$ cat config.mk
export PLATFORM = asap7
export DESIGN_NAME = dmem_access_ctrl
export DESIGN_NICKNAME = d
export VERILOG_FILES = /design/src/rtl/dmem_access_ctrl.sv
export SDC_FILE = /design/constraint.sdc
export NUM_CORES = 1
export LEC_CHECK = 0
export BUFFER_PORTS_ARGS = -buffer_cell BUFx2_ASAP7_75t_R
export CORE_AREA = 1.2 1.2 14.1 14.3
export CORNER = BC
export DETAILED_ROUTE_END_ITERATION = 8
export DIE_AREA = 0 0 15.3 15.5
export PLACE_DENSITY = 0.87
export SLEW_MARGIN = 0
export SYNTH_ARGS = -nofsm -noshare
export SYNTH_HDL_FRONTEND = slang
export SYNTH_SLANG_ARGS = --single-unit
$ cat constraint.sdc
# times in ps, capacitances in fF
create_clock -name clk -period 385 [get_ports clk]
set_input_delay 77 -clock clk [delete_from_list [all_inputs] [get_ports clk]]
set_output_delay 77 -clock clk [all_outputs]
set_load 0.5 [all_outputs]
$ cat src/rtl/dmem_access_ctrl.sv
// Data-memory access sequencer: turns the memory-stage controls into a req/ack
// transaction, stalls the pipeline while it is outstanding, and returns extended
// load data along with misalignment and timeout pulses.
module dmem_access_ctrl #(
   parameter int unsigned TIMEOUT_CYC = 255
) (
   input  logic        clk,
   input  logic        rst_n,
   input  logic        acc_valid,
   input  logic        flush,
   input  logic        dmem_sel,
   input  logic [1:0]  w_sel,
   input  logic [2:0]  r_sel,
   input  logic [31:0] addr,
   input  logic [31:0] wdata,
   output logic        mem_req,
   output logic        mem_we,
   output logic [3:0]  mem_be,
   output logic [31:0] mem_addr,
   output logic [31:0] mem_wdata,
   input  logic        mem_ack,
   input  logic [31:0] mem_rdata,
   output logic        stall,
   output logic        ld_valid,
   output logic [31:0] ld_data,
   output logic        misalign_err,
   output logic        bus_err
);

   typedef enum logic [1:0] {StIdle, StBusy, StResp} state_e;

   // Counter value seen in the last request cycle before giving up.
   localparam logic [7:0] LastCnt = 8'(TIMEOUT_CYC - 1);

   state_e      state_q, state_d;
   logic [7:0]  cnt_q, cnt_d;
   logic        mem_req_q, mem_req_d;
   logic        mem_we_q, mem_we_d;
   logic [3:0]  mem_be_q, mem_be_d;
   logic [31:0] mem_addr_q, mem_addr_d;
   logic [31:0] mem_wdata_q, mem_wdata_d;
   logic        is_load_q, is_load_d;
   logic [2:0]  rsel_q, rsel_d;
   logic [1:0]  off_q, off_d;
   logic [31:0] ld_data_q, ld_data_d;
   logic        ld_valid_q, ld_valid_d;
   logic        misalign_q, misalign_d;
   logic        bus_err_q, bus_err_d;

   logic        is_load, is_store, is_half, is_word, misalign, start;
   logic [3:0]  be_new;
   logic [31:0] wdata_new;
   logic [31:0] shifted, ld_ext;

   // Decode the incoming access, its alignment and lane placement.
   always_comb begin
      is_load   = !dmem_sel && (r_sel inside {3'b000, 3'b010, 3'b011, 3'b100, 3'b101});
      is_store  = dmem_sel && (w_sel != 2'b11);
      is_half   = is_store ? (w_sel == 2'b01) : (r_sel == 3'b010 || r_sel == 3'b101);
      is_word   = is_store ? (w_sel == 2'b10) : (r_sel == 3'b011);
      misalign  = (is_half && addr[0]) || (is_word && (addr[1:0] != 2'b00));
      start     = (state_q == StIdle) && acc_valid && !flush && (is_load || is_store);
      stall     = start || (state_q == StBusy);
      be_new    = 4'b1111;
      wdata_new = wdata;
      if (is_store) begin
         unique case (w_sel)
            2'b00: begin
               be_new    = 4'b0001 << addr[1:0];
               wdata_new = {4{wdata[7:0]}};
            end
            2'b01: begin
               be_new    = addr[1] ? 4'b1100 : 4'b0011;
               wdata_new = {2{wdata[15:0]}};
            end
            default: begin
               be_new    = 4'b1111;
               wdata_new = wdata;
            end
         endcase
      end
   end

   // Align the returned word to the addressed lane and extend it.
   always_comb begin
      shifted = mem_rdata >> {off_q, 3'b000};
      unique case (rsel_q)
         3'b000:  ld_ext = {{24{shifted[7]}}, shifted[7:0]};
         3'b010:  ld_ext = {{16{shifted[15]}}, shifted[15:0]};
         3'b100:  ld_ext = {24'h0, shifted[7:0]};
         3'b101:  ld_ext = {16'h0, shifted[15:0]};
         default: ld_ext = mem_rdata;
      endcase
   end

   // Sequencer next-state and registered output updates.
   always_comb begin
      state_d     = state_q;
      cnt_d       = cnt_q;
      mem_req_d   = mem_req_q;
      mem_we_d    = mem_we_q;
      mem_be_d    = mem_be_q;
      mem_addr_d  = mem_addr_q;
      mem_wdata_d = mem_wdata_q;
      is_load_d   = is_load_q;
      rsel_d      = rsel_q;
      off_d       = off_q;
      ld_data_d   = ld_data_q;
      ld_valid_d  = 1'b0;
      misalign_d  = 1'b0;
      bus_err_d   = 1'b0;
      unique case (state_q)
         StIdle: begin
            if (start) begin
               if (misalign) begin
                  state_d    = StResp;
                  misalign_d = 1'b1;
               end else begin
                  state_d     = StBusy;
                  cnt_d       = 8'd0;
                  mem_req_d   = 1'b1;
                  mem_we_d    = is_store;
                  mem_be_d    = be_new;
                  mem_addr_d  = {addr[31:2], 2'b00};
                  mem_wdata_d = wdata_new;
                  is_load_d   = is_load;
                  rsel_d      = r_sel;
                  off_d       = addr[1:0];
               end
            end
         end
         StBusy: begin
            cnt_d = cnt_q + 8'd1;
            // An ack in the final counted cycle still completes normally.
            if (mem_ack) begin
               state_d   = StResp;
               mem_req_d = 1'b0;
               if (is_load_q) begin
                  ld_valid_d = 1'b1;
                  ld_data_d  = ld_ext;
               end
            end else if (cnt_q == LastCnt) begin
               state_d   = StResp;
               mem_req_d = 1'b0;
               bus_err_d = 1'b1;
               ld_data_d = 32'h0;
            end
         end
         StResp:  state_d = StIdle;
         default: state_d = StIdle;
      endcase
   end

   // State and output registers.
   always_ff @(posedge clk or negedge rst_n) begin
      if (!rst_n) begin
         state_q     <= StIdle;
         cnt_q       <= 8'd0;
         mem_req_q   <= 1'b0;
         mem_we_q    <= 1'b0;
         mem_be_q    <= 4'b0000;
         mem_addr_q  <= 32'h0;
         mem_wdata_q <= 32'h0;
         is_load_q   <= 1'b0;
         rsel_q      <= 3'b111;
         off_q       <= 2'b00;
         ld_data_q   <= 32'h0;
         ld_valid_q  <= 1'b0;
         misalign_q  <= 1'b0;
         bus_err_q   <= 1'b0;
      end else begin
         state_q     <= state_d;
         cnt_q       <= cnt_d;
         mem_req_q   <= mem_req_d;
         mem_we_q    <= mem_we_d;
         mem_be_q    <= mem_be_d;
         mem_addr_q  <= mem_addr_d;
         mem_wdata_q <= mem_wdata_d;
         is_load_q   <= is_load_d;
         rsel_q      <= rsel_d;
         off_q       <= off_d;
         ld_data_q   <= ld_data_d;
         ld_valid_q  <= ld_valid_d;
         misalign_q  <= misalign_d;
         bus_err_q   <= bus_err_d;
      end
   end

   assign mem_req      = mem_req_q;
   assign mem_we       = mem_we_q;
   assign mem_be       = mem_be_q;
   assign mem_addr     = mem_addr_q;
   assign mem_wdata    = mem_wdata_q;
   assign ld_valid     = ld_valid_q;
   assign ld_data      = ld_data_q;
   assign misalign_err = misalign_q;
   assign bus_err      = bus_err_q;

endmodule

==> impl_results.md, run 1 <==
* Cell accounting for the most synthesized area: DFFASRHQNx1
* Crit start category: flip-flop
* Simple-gate share of the synthesized area at 0.141
* Core area at about 160 sq um
* Pre-CTS setup slack at about 72 ps
* Worst path arrival time at 333 ps
* Status: completed
* Max Root-Sink Buffers at 2
* M2 Wirelength at 677 microns
* Largest family of logic cells by synthesized area: compound AO/OA/AOI/OAI gates
* Worst-Skew Late Latency at slightly above 60 ps
* Setup TNS at 0 ps
* Hold slack at 21.6 ps
* Max VDD drop at about 4.8 mV
* R2r endpoint: mem_wdata[25]
* Synth async-reset ratio at 1.00
* Routed vias at 7345
* CTS Hold Bufs at 0
* R2R cell count at 7
* Total CTS buffers at 17
* Initial Util at 0.564
* Largest net degree at the start of global routing at between 60 and 70
* Placed Area at about 110 sq um
* Leakage at about 57 nW
* TritonCTS clock tree: done
* Post-CTS Setup Repair Bufs at 0
* Worst Path Required at ~430 ps
* Final cell count without fillers at roughly 1100
* Post-synth top flop: DFFASRHQNx1
* Setup CP Type: flip-flop to flip-flop
* M3 wire len at between 1000 and 1500 microns
* RSZ-0062 raised after global routing: no
* Vias in the first global route at just under 7000
* Routed wire length on M4 at roughly 400 microns
* DRT antenna net count at 0
* Drc violations at 0
* Nets at between 1000 and 1500
* Reg power frac at 0.359
* Global-route wire length before repair at roughly 3500 microns
* Switch Pwr at between 0.6 and 0.7 mW
* Fin area at between 100 and 150 sq um
* Critical path fanouts, max at between 60 and 70
* Power density over cell area at ~18000 nW/um^2
* # diodes at 0
* Synth Instances at roughly 660
* Sw Ratio at 0.313
* Die Height at 15.5 microns
* Post-synthesis compound-gate area fraction at 0.272
* Cell Int Power at 1.43 mW
* DR pass1 iterations at 4
* P&R area growth vs syn at 28.3%
* Final hold vios at 0
* Overall die width at around 15 microns
* Gpl congestion at roughly 0.59
* Tmin final at ~290 ps
* Worst r2r src: state_q[0]
* Overflow after GRT at 0
* Synth Cell Area at a little over 90 sq um
* Htree depth at 4
* Endpoint type of the worst setup path: flip-flop
* Ports at 213
* GRT Resource Usage Total at 0.115
* Post-synthesis adder-cell area fraction at 0
* Rows at between 40 and 50
* Clock Skews at between 3 and 4 ps
* Synth area leaders: DFFASRHQNx1 (49%), AO21x1 (11%), AND2x2 (7.8%), INVx1 (5.9%), OA211x2 (3.4%)
* Share of cells above drive strength 1 at 0.436
* Detailed Route Iter0 Violations at about 330
* Worst R2R Setup Slack at 97 ps
* Core Util, Final at 0.724
* Final-report setup violation count at 0
* Dpl hpwl at about 1700 microns
* Routed vias/inst at about 6.8
* Period Utilization, post-route at 0.747
* Max Slew Vio Count at 0
* Post-cts gate resize count at 0
* Ys Warns at 1
* Min-delay worst type: primary input to asynchronous set/reset pin
* Placed insts at between 1000 and 1500
* Full die area at 237 sq um
* Clk root buf: BUFx4
* Setup WS post-layout at around 100 ps
* Relative slew slack at 0.689
* Synthesized-area fraction occupied by xor and xnor cells at 0
* Port bufs at 210
* Drt total wl at roughly 2200 microns
* Total power at between 2 and 2.5 mW
* Avg Cell Area, Syn at about 0.14 sq um
* Slew at the pin closest to its max-slew limit at ~99 ps
* Sinks on Clock Net at roughly 120
* Post-synth top area share at 0.490
* Fmax at between 3000 and 4000 MHz
* Detailed-route wire length per cell at a little over 2 microns
* Yosys cell types at 35
* Post-synthesis sequential area ratio at 0.490
* Clock power share at 0.253
* Combinational Power Share at 0.388
* Flops & latches, synth at approximately 120
* Reg clk slew, reported paths at approximately 11 ps
* Max_cap viols at 0
## worst max-delay path, stage by stage, from the launching register on
cell and delay [ps]:
DFFASRHQNx1 56, INVx1 26, OR4x1 30, AO21x1 24, NOR3x1 33, BUFx6f 32
OA211x2 31, AO21x1 12
## cells in the mapped netlist, drive strengths merged, types with 4 or more instances
library cell / n
INV: 126
DFFASRHQN: 119
AO21: 112
AND2: 82
BUF: 37
OR2: 28
OA211: 27
OA21: 25
AO221: 24
AO22: 22
OR3: 10
AND3: 8
NAND2: 6
NOR2: 6
AOI21: 5
OAI21: 4
## cell type report
cell class	instances	area [sq um]
clock inverter	12	1.08
multi-input combinational	375	38.0
inverter	126	5.57
fill	878	45.1
clock buffer	20	4.01
tap	94	2.74
tie	121	5.29
timing repair buffer	218	16.2
sequential	119	45.1
## how the worst max path moves through the flow
stage	start	to	slack [ps]	depth (start not counted)
floorplan	w_sel[0]	is_load_q	151	7
global placement	w_sel[0]	mem_wdata[30]	74	8
detailed placement	w_sel[0]	mem_wdata[25]	72	8
CTS	state_q[0]	stall	107	5
global route	state_q[0]	mem_wdata[25]	92	7
finish	state_q[0]	mem_wdata[25]	97	7
## kinds of logic after synthesis
logic type,Yosys count
AOI/OAI and AO/OA,229
buffers and inverters,163
and+or+nand+nor,146
DFF,119
other,2
## layer usage
metal	part of all wire	vias up	GRT usage
M1	-	2709	-
M4	0.18	124	0.0641
M6	0	0	0
M3	0.48	644	0.227
M2	0.30	3868	0.241
M5	0.043	0	0.0322
M7	0	-	0
## state kept, by name (all words and copies together), names as in the netlist, 2 cells and up
| signal | count |
|---|---|
| ld_data | 32 |
| mem_wdata | 32 |
| mem_addr | 30 |
| cnt_q | 8 |
| mem_be | 4 |
| rsel_q | 3 |
| off_q | 2 |
| state_q | 2 |
## layout by cell type, fill, tap and decap left out, types with 10 or more instances in the layout
cell type / Yosys / routed
BUFx2: 22 / 209
INVx1: 124 / 124
DFFASRHQNx1: 119 / 119
TIEHIx1: 1 / 119
AO21x1: 112 / 112
AND2x2: 82 / 82
OR2x2: 28 / 28
OA211x2: 27 / 27
OA21x2: 25 / 25
AO22x1: 22 / 22
BUFx10: 0 / 16
AO221x1: 14 / 14
OR3x1: 10 / 10
AO221x2: 10 / 10
## power by group through the flow
| stage | Combinational [mW] | Clock, mW | Sequential, mW |
|---|---|---|---|
| 3_3_place_gp | 0.799 | 0 | 0.752 |
| 3_5_place_dp | 0.806 | 0 | 0.756 |
| 5_1_grt | 0.848 | 0.546 | 0.755 |
| 2_1_floorplan | 0.548 | 0 | 0.741 |
| 4_1_cts | 0.811 | 0.530 | 0.747 |
| 6_report | 0.807 | 0.528 | 0.747 |
Note: power is estimated with default switching activity, not from simulation.
==> run 2: changes to the inputs <==
- ABC_AREA: default -> 1
- CORE_AREA: 1.2 1.2 14.1 14.3 -> 1.2 1.2 15.9 16.1
- DIE_AREA: 0 0 15.3 15.5 -> 0 0 17.1 17.3
- PLACE_DENSITY: 0.87 -> 0.81
- clock period: 385 -> 240 ps (I/O delays scaled with it)
==> run 2 against run 1 <==
  * Synthesized cell count up 25%
  * Area after synthesis up 15%
  * Critical path type is now flip-flop to primary output
  * Worst setup slack lost 89 ps
  * Critical endpoint is now stall
  * Flip-flop and latch count unchanged
==> impl_results.md, run 2 <==
* Fmax at roughly 4300 MHz
* Slew at the pin closest to its max-slew limit at 103 ps (+3.53 ps)
* Clock Skews at 3.41 ps (-0.125 ps)
* Commonest cells after routing, fill and taps aside: BUFx2 (236), INVx1 (154), DFFASRHQNx1 (119), TIEHIx1 (119), NAND2x1 (87)
* RSZ-0062 raised after global routing: no
* FILL cells at 1141 (+30%)
* Max Slew Vio Count at 0 (unchanged)
* Detailed Route Iter0 Violations at 193 (-42%)
* Yosys cell types at 29 (-17%)
* M2 Wirelength at 867 microns (+28%)
* Dpl hpwl at 1820 microns (+6.6%)
* Avg Cell Area, Syn at 0.129 sq um (-7.9%)
* Crit-path leading delay family: flip-flops
* Final cell count without fillers at 1308 (+21%)
* P&R area growth vs syn at 27.8%
* Top layer in use: M5
* Setup CP Type: flip-flop to primary output
* Synthesized-area fraction occupied by xor and xnor cells at 0 (unchanged)
* Worst Path Required at 192 ps (-239 ps)
* Synth Instances at 826 (+25%)
* Min-delay worst type: primary input to asynchronous set/reset pin
* Flops & latches, synth at 119 (unchanged)
* Crit start category: flip-flop
* Detailed-route wire length per cell at 1.83 microns (-11%)
* Largest family of logic cells by synthesized area: compound AO/OA/AOI/OAI gates
* Crit-path cells: AND2x4 > NAND3x1 > AOI21x1 > INVx2 > NAND2x1 > BUFx3
* Post-synthesis adder-cell area fraction at 0 (unchanged)
* M3 wire len at 1120 microns (+4.8%)
* Worst path arrival time at 183 ps (-150 ps)
* Final-report setup violation count at 0 (unchanged)
* Htree depth at 4 (unchanged)
* Period Utilization, post-route at 0.963
* Critical path fanouts, max at 3 (-95%)
* Post-synth top flop: DFFASRHQNx1
* Setup TNS at 0 ps (unchanged)
* Crit-path slowest cell: DFFASRHQNx1
* Relative slew slack at 0.678 (-0.0110)
* Endpoint type of the worst setup path: primary output
* Vias in the first global route at 7713 (+12%)
* Initial Util at 0.498 (-0.0663)
* Die Height at 17.3 microns (+12%)
* Core area at 213 sq um (+31%)
* Drc violations at 0 (unchanged)
* Tmin final at between 200 and 250 ps
* Max Root-Sink Buffers at 2 (unchanged)
* Overflow after GRT at 0 (unchanged)
* Final hold vios at 0 (unchanged)
* Total power at 4.11 mW (+97%)
* Overall die width at 17.1 microns (+12%)
* TritonCTS clock tree: done
* Port bufs at 210 (unchanged)
* DR pass1 iterations at 4 (unchanged)
* Synth Cell Area at 106 sq um (+15%)
* GRT Resource Usage Total at 0.0976 (-0.0170)
* Synth async-reset ratio at 1.00 (unchanged)
* Worst-Skew Late Latency at 61 ps (about the same)
* Rows at 54 (+15%)
* Ys Warns at 1 (unchanged)
* Fin area at 136 sq um (+15%)
* Ports at 213 (unchanged)
* Max_cap viols at 0 (unchanged)
* Power density over cell area at 30200 nW/um^2 (+72%)
* Footprint of the multi-input gates at 48.7 sq um (+28%)
* Setup WS post-layout at 8.80 ps (-88.7 ps)
* Placed insts at 1243 (+18%)
* Max VDD drop at 8.04 mV (+66%)
* Max stage delay on crit path at 50 ps (-5 ps)
* Cell accounting for the most synthesized area: DFFASRHQNx1
* Synth area leaders: DFFASRHQNx1 (42%), OAI21x1 (8.5%), NAND2x1 (7.2%), NOR2x1 (7.1%), AO21x2 (6.4%)
* Placed Area at 128 sq um (+13%)
* Sinks on Clock Net at 119 (unchanged)
* DRT antenna net count at 0 (unchanged)
* # diodes at 0 (unchanged)
* Routed wire length on M4 at 247 microns (-38%)
* Global-route wire length before repair at 3800 microns (+9.0%)
* Share of cells above drive strength 1 at 0.372 (-0.0643)
* Leakage at 67.8 nW (+19%)
* Gpl congestion at 0.559 (-5.8%)
* Post-synthesis compound-gate area fraction at 0.241 (-0.0312)
* Post-synth top area share at 0.425 (-0.0656)
* Sequential cell area at 45.1 sq um (unchanged)
* Most common cell in the netlist: INVx1
* Reg clk slew, reported paths at 13 ps (about the same)
* Simple-gate share of the synthesized area at 0.216 (+0.0748)
* Clk root buf: BUFx4
* Buffers and inverters on the worst path at 2 (unchanged)
* Commonest non-fill, non-tap cell in the layout: BUFx2
* Pre-CTS setup slack at 6.32 ps (-65.3 ps)
* Largest net degree at the start of global routing at 60 (-10%)
* Commonest cells in the netlist: INVx1 (155), DFFASRHQNx1 (119), NAND2x1 (87)
* Total CTS buffers at 17 (unchanged)
* Full die area at 296 sq um (+25%)
* Status: completed
* Drt total wl at 2390 microns (+6.8%)
* Nets at 1294 (+19%)
* Routed vias at 8147 (+11%)
* Routed vias/inst at 6.23 (-8.0%)
* Post-synthesis sequential area ratio at 0.425 (-0.0656)
-- run 2: cell count changes after synthesis, moves of 53 or more --
cell     delta
AO21x1     -65
NOR2x1     +81
OAI21x1    +73
NAND2x1    +81
AND2x2     -53
AO21x2     +67
-- run 2: worst register-to-register path: stages, from the launching register on --
cell         delay (ps)
DFFASRHQNx1          50
AND2x4               22
NAND3x1              10
AOI21x1              11
INVx2                 9
BUFx3                14
NOR2x2               14
BUFx24               25
NOR2x1               45
AO21x2               15
-- run 2: final timing paths --
check                      slack, ps      endpoint  depth (start not counted)       start
max                                9         stall                          6  state_q[1]
min                                1      ld_valid                          1       rst_n
max reg2reg                        9  mem_addr[17]                          9  state_q[1]
min reg2reg                       39    ld_data[1]                          1  ld_data[1]
max in group asynchronous        161    ld_data[8]                          2       rst_n
min in group clk                   2  mem_wdata[0]                          2    wdata[0]
-- run 2: per-stage QoR --
stage                     hold WS (ps)  utilization
after floorplan                   22.2            -
after global placement            37.8        0.599
after detailed placement          38.2        0.599
after CTS                       0.0258        0.634
after global routing            0.0388        0.636
final                             1.44        0.636
-- run 2: logic make-up (layout without fill, tap and decap cells) --
logic type,Yosys count,count (layout)
compound gates,243,243
buf+inv,206,461
flops,119,119
other cells,2,121
simple gates,256,256
-- run 2: layout make-up --
cell class	count	area share
Inverter	162	0.0534
Timing Repair Buffer	267	0.154
Sequential cell	119	0.332
Clock buffer	20	0.0295
Tie cell	121	0.0390
Clock inverter	12	0.00956
Multi-Input combinational cell	499	0.359
Tap cell	108	0.0232
-- run 2: power by group --
part	leakage (nW)	internal, mW	total (mW)	switching (mW)
combinational	49.7	0.970	1.86	0.888
clock	4.64	0.500	0.858	0.358
sequential	13.4	1.17	1.39	0.224
-- run 2: routing by layer --
metal  vias up  global-route usage
M4         138              0.0318
M3         539               0.185
M5           0              0.0429
M1        3185                   -
M7           -                   0
M2        4285               0.222
M6           0                   0
-- run 2: what timing repair did --
| item | CTS | global route |
|---|---|---|
| gates cloned | 0 | 0 |
| endpoints found under the hold margin | 23 | 5 |
| setup buffers | 3 | 3 |
| hold buffers | 23 | 5 |
| pin swaps | 1 | 1 |
| setup endpoints to repair | 1 | 1 |
| resized for setup | 3 | 1 |
==> run 3: changes to the inputs <==
--- a/config.mk
+++ b/config.mk
@@ -9,7 +9,8 @@
 export BUFFER_PORTS_ARGS = -buffer_cell BUFx2_ASAP7_75t_R
-export CORE_AREA = 1.2 1.2 15.9 16.1
+export CAP_MARGIN = 10
+export CORE_AREA = 1.2 1.2 16.7 16.9
 export CORNER = BC
 export DETAILED_ROUTE_END_ITERATION = 8
-export DIE_AREA = 0 0 17.1 17.3
-export PLACE_DENSITY = 0.81
+export DIE_AREA = 0 0 17.9 18.1
+export PLACE_DENSITY = 0.74
 export SLEW_MARGIN = 0
--- a/constraint.sdc
+++ b/constraint.sdc
@@ -4,2 +4,2 @@
 set_output_delay 48 -clock clk [all_outputs]
-set_load 0.5 [all_outputs]
+set_load 2 [all_outputs]
==> run 3 against run 2 <==
  * Non-clock buffer count up 1
  * Final area down 0.58%
  * Global-route usage down 0.57 points
  * Highest routed layer unchanged
  * Critical endpoint unchanged
  * Largest power group unchanged
  * Worst hold slack better by 0.82 ps
  * Count of clock-buffer cells in the layout down 2
  * Maximum frequency down 2.9%
  * Largest cell class unchanged
  * Wire length up 2.3%
  * Worst setup slack worse by 7.0 ps
==> impl_results.md, run 3 (synthesized netlist as in run 2, its figures left out) <==
* Clock Skews at 7.49 ps (+4.08 ps)
* Crit start category: flip-flop
* Final-report setup violation count at 0 (unchanged)
* Worst Path Required at 192 ps (about the same)
* Dpl hpwl at 1850 microns (+1.3%)
* Ports at 213 (unchanged)
* Drc violations at 0 (unchanged)
* Rows at 57 (+5.6%)
* Htree depth at 4 (unchanged)
* Sw Ratio at 0.387 (+0.0292)
* Sinks on Clock Net at 119 (unchanged)
* Share of cells above drive strength 1 at 0.372 (+0.000523)
* Worst r2r src: state_q[1]
* Status: completed
* Overflow after GRT at 0 (unchanged)
* Setup CP Type: flip-flop to primary output
* P&R area growth vs syn at 27.1%
* Final hold vios at 0 (unchanged)
* RSZ-0062 raised after global routing: yes
* FILL cells at 1348 (+18%)
* Vias in the first global route at 7695 (-0.23%)
* Crit-path cells: AND2x4 > NAND3x1 > AOI21x1 > INVx2 > NAND2x1 > BUFx3
* Placed Area at 127 sq um (-0.30%)
* Endpoint type of the worst setup path: primary output
* Footprint of the multi-input gates at 48.7 sq um (unchanged)
* Max stage delay on crit path at 50 ps (about the same)
* Switch Pwr at 1.63 mW (+11%)
* Sequential cell area at 45.1 sq um (unchanged)
* Worst R2R Setup Slack at 17 ps (+8 ps)
* Max VDD drop at 9.48 mV (+18%)
* Port bufs at 210 (unchanged)
* Tmin final at 238 ps (+6.98 ps)
* DR pass1 iterations at 2 (-2)
* Detailed Route Iter0 Violations at 194 (+0.52%)
* Min-delay worst type: primary input to flip-flop
* Clock power share at 0.192 (-0.017)
* Reg power frac at 0.330 (-0.009)
* Crit-path leading delay family: flip-flops
* Gpl congestion at 0.547 (-2.3%)
* Crit-path slowest cell: DFFASRHQNx1
* Drt total wl at 2440 microns (+2.3%)
* Worst-Skew Late Latency at 65 ps (+4 ps)
* Detailed-route wire length per cell at 1.86 microns (+1.7%)
* Hold path depth at 2
* Hold slack at 2.27 ps (+0.821 ps)
* R2R cell count at 8 (-1)
* Core area at 238 sq um (+11%)
* Commonest cells after routing, fill and taps aside: BUFx2 (240), INVx1 (154), DFFASRHQNx1 (119), TIEHIx1 (119), NAND2x1 (87)
* Total power at 4.22 mW (+2.7%)
* Routed vias/inst at 6.19 (-0.62%)
* DRT antenna net count at 0 (unchanged)
* # diodes at 0 (unchanged)
* Cell Int Power at 2.58 mW (-2.0%)
* Initial Util at 0.447 (-0.0509)
* Overall die width at 17.9 microns (+4.7%)
* Critical path fanouts, max at 3 (unchanged)
* Relative slew slack at 0.635 (-0.0434)
* Max Slew Vio Count at 0 (unchanged)
* Max_cap viols at 0 (unchanged)
* Buffers and inverters on the worst path at 2 (unchanged)
* Largest net degree at the start of global routing at 45 (-25%)
* Slew at the pin closest to its max-slew limit at 117 ps (+13.9 ps)
* Nets at 1295 (+0.077%)
* Max Root-Sink Buffers at 2 (unchanged)
* Commonest non-fill, non-tap cell in the layout: BUFx2
* Die Height at 18.1 microns (+4.6%)
* Routed vias at 8140 (-0.086%)
* Clk root buf: BUFx4
* HP Start: wdata[2]
* Reg clk slew, reported paths at 15 ps (+2 ps)
* Global-route wire length before repair at 3840 microns (+1.2%)
* Leakage at 66.7 nW (-1.6%)
* Total CTS buffers at 17 (unchanged)
* Hold path endpoint: mem_wdata[2]
* TritonCTS clock tree: done
* GRT Resource Usage Total at 0.0919 (-0.00570)
* Fin area at 135 sq um (-0.58%)
* Worst path arrival time at 190 ps (+7 ps)
* Power density over cell area at 31200 nW/um^2 (+3.3%)
* Combinational Power Share at 0.478 (+0.025)
* Full die area at 324 sq um (+9.5%)
* R2r endpoint: ld_data[7]
* Period Utilization, post-route at 0.992 (+0.0291)
* Fmax at 4200 MHz (-2.9%)
[run 3: repair_timing]
item | 4_1_cts | 5_1_grt
hold endpoints to repair | 29 | 5
hold buffers | 27 | 5
setup buffers | 2 | 1
gates resized for setup | 2 | 4
pin swaps | 0 | 2
endpoints found under the setup margin | 1 | 1
[run 3: how the worst max path moves through the flow]
stage / start / end / cells past startpoint
after global routing: state_q[1] / stall / 6
after detailed placement: dmem_sel / is_load_q / 10
after floorplan: dmem_sel / rsel_q[2] / 11
after CTS: state_q[1] / stall / 6
after global placement: dmem_sel / is_load_q / 10
final: state_q[1] / stall / 6
[run 3: cell type report]
type | instances | area share
Timing Repair Buffer | 268 | 0.152
Multi-Input combinational cell | 499 | 0.361
Tie cell | 121 | 0.0392
Inverter | 162 | 0.0539
Clock buffer | 18 | 0.0263
Sequential cell | 119 | 0.334
Tap cell | 114 | 0.0246
Clock inverter | 14 | 0.00897
[run 3: per-stage QoR]
step,TNS (ps),utilization,std cells,setup slack [ps]
5_1_grt,-4.18,0.568,1315,-4.18
6_report,0,0.568,1315,1.83
3_5_place_dp,0,0.536,1248,3.42
4_1_cts,0,0.565,1309,0.193
3_3_place_gp,0,0.536,1248,5.32
2_1_floorplan,0,-,945,33.3
[run 3: power groups by stage]
stage          combinational (mW)  sequential (mW)  clock [mW]
4_1_cts                      2.02             1.39       0.815
5_1_grt                      2.12             1.41       0.841
3_3_place_gp                 1.99             1.40           0
3_5_place_dp                 2.00             1.40           0
6_report                     2.02             1.39       0.809
2_1_floorplan                1.53             1.37           0
[run 3: metal layers]
layer  routed length (microns)  up-vias  GRT usage
M3                        1160      448      0.177
M6                           0        0          0
M1                           -     3187          -
M2                         935     4377      0.212
M5                         125        0     0.0329
M4                         222      128     0.0307
M7                           0        -          0
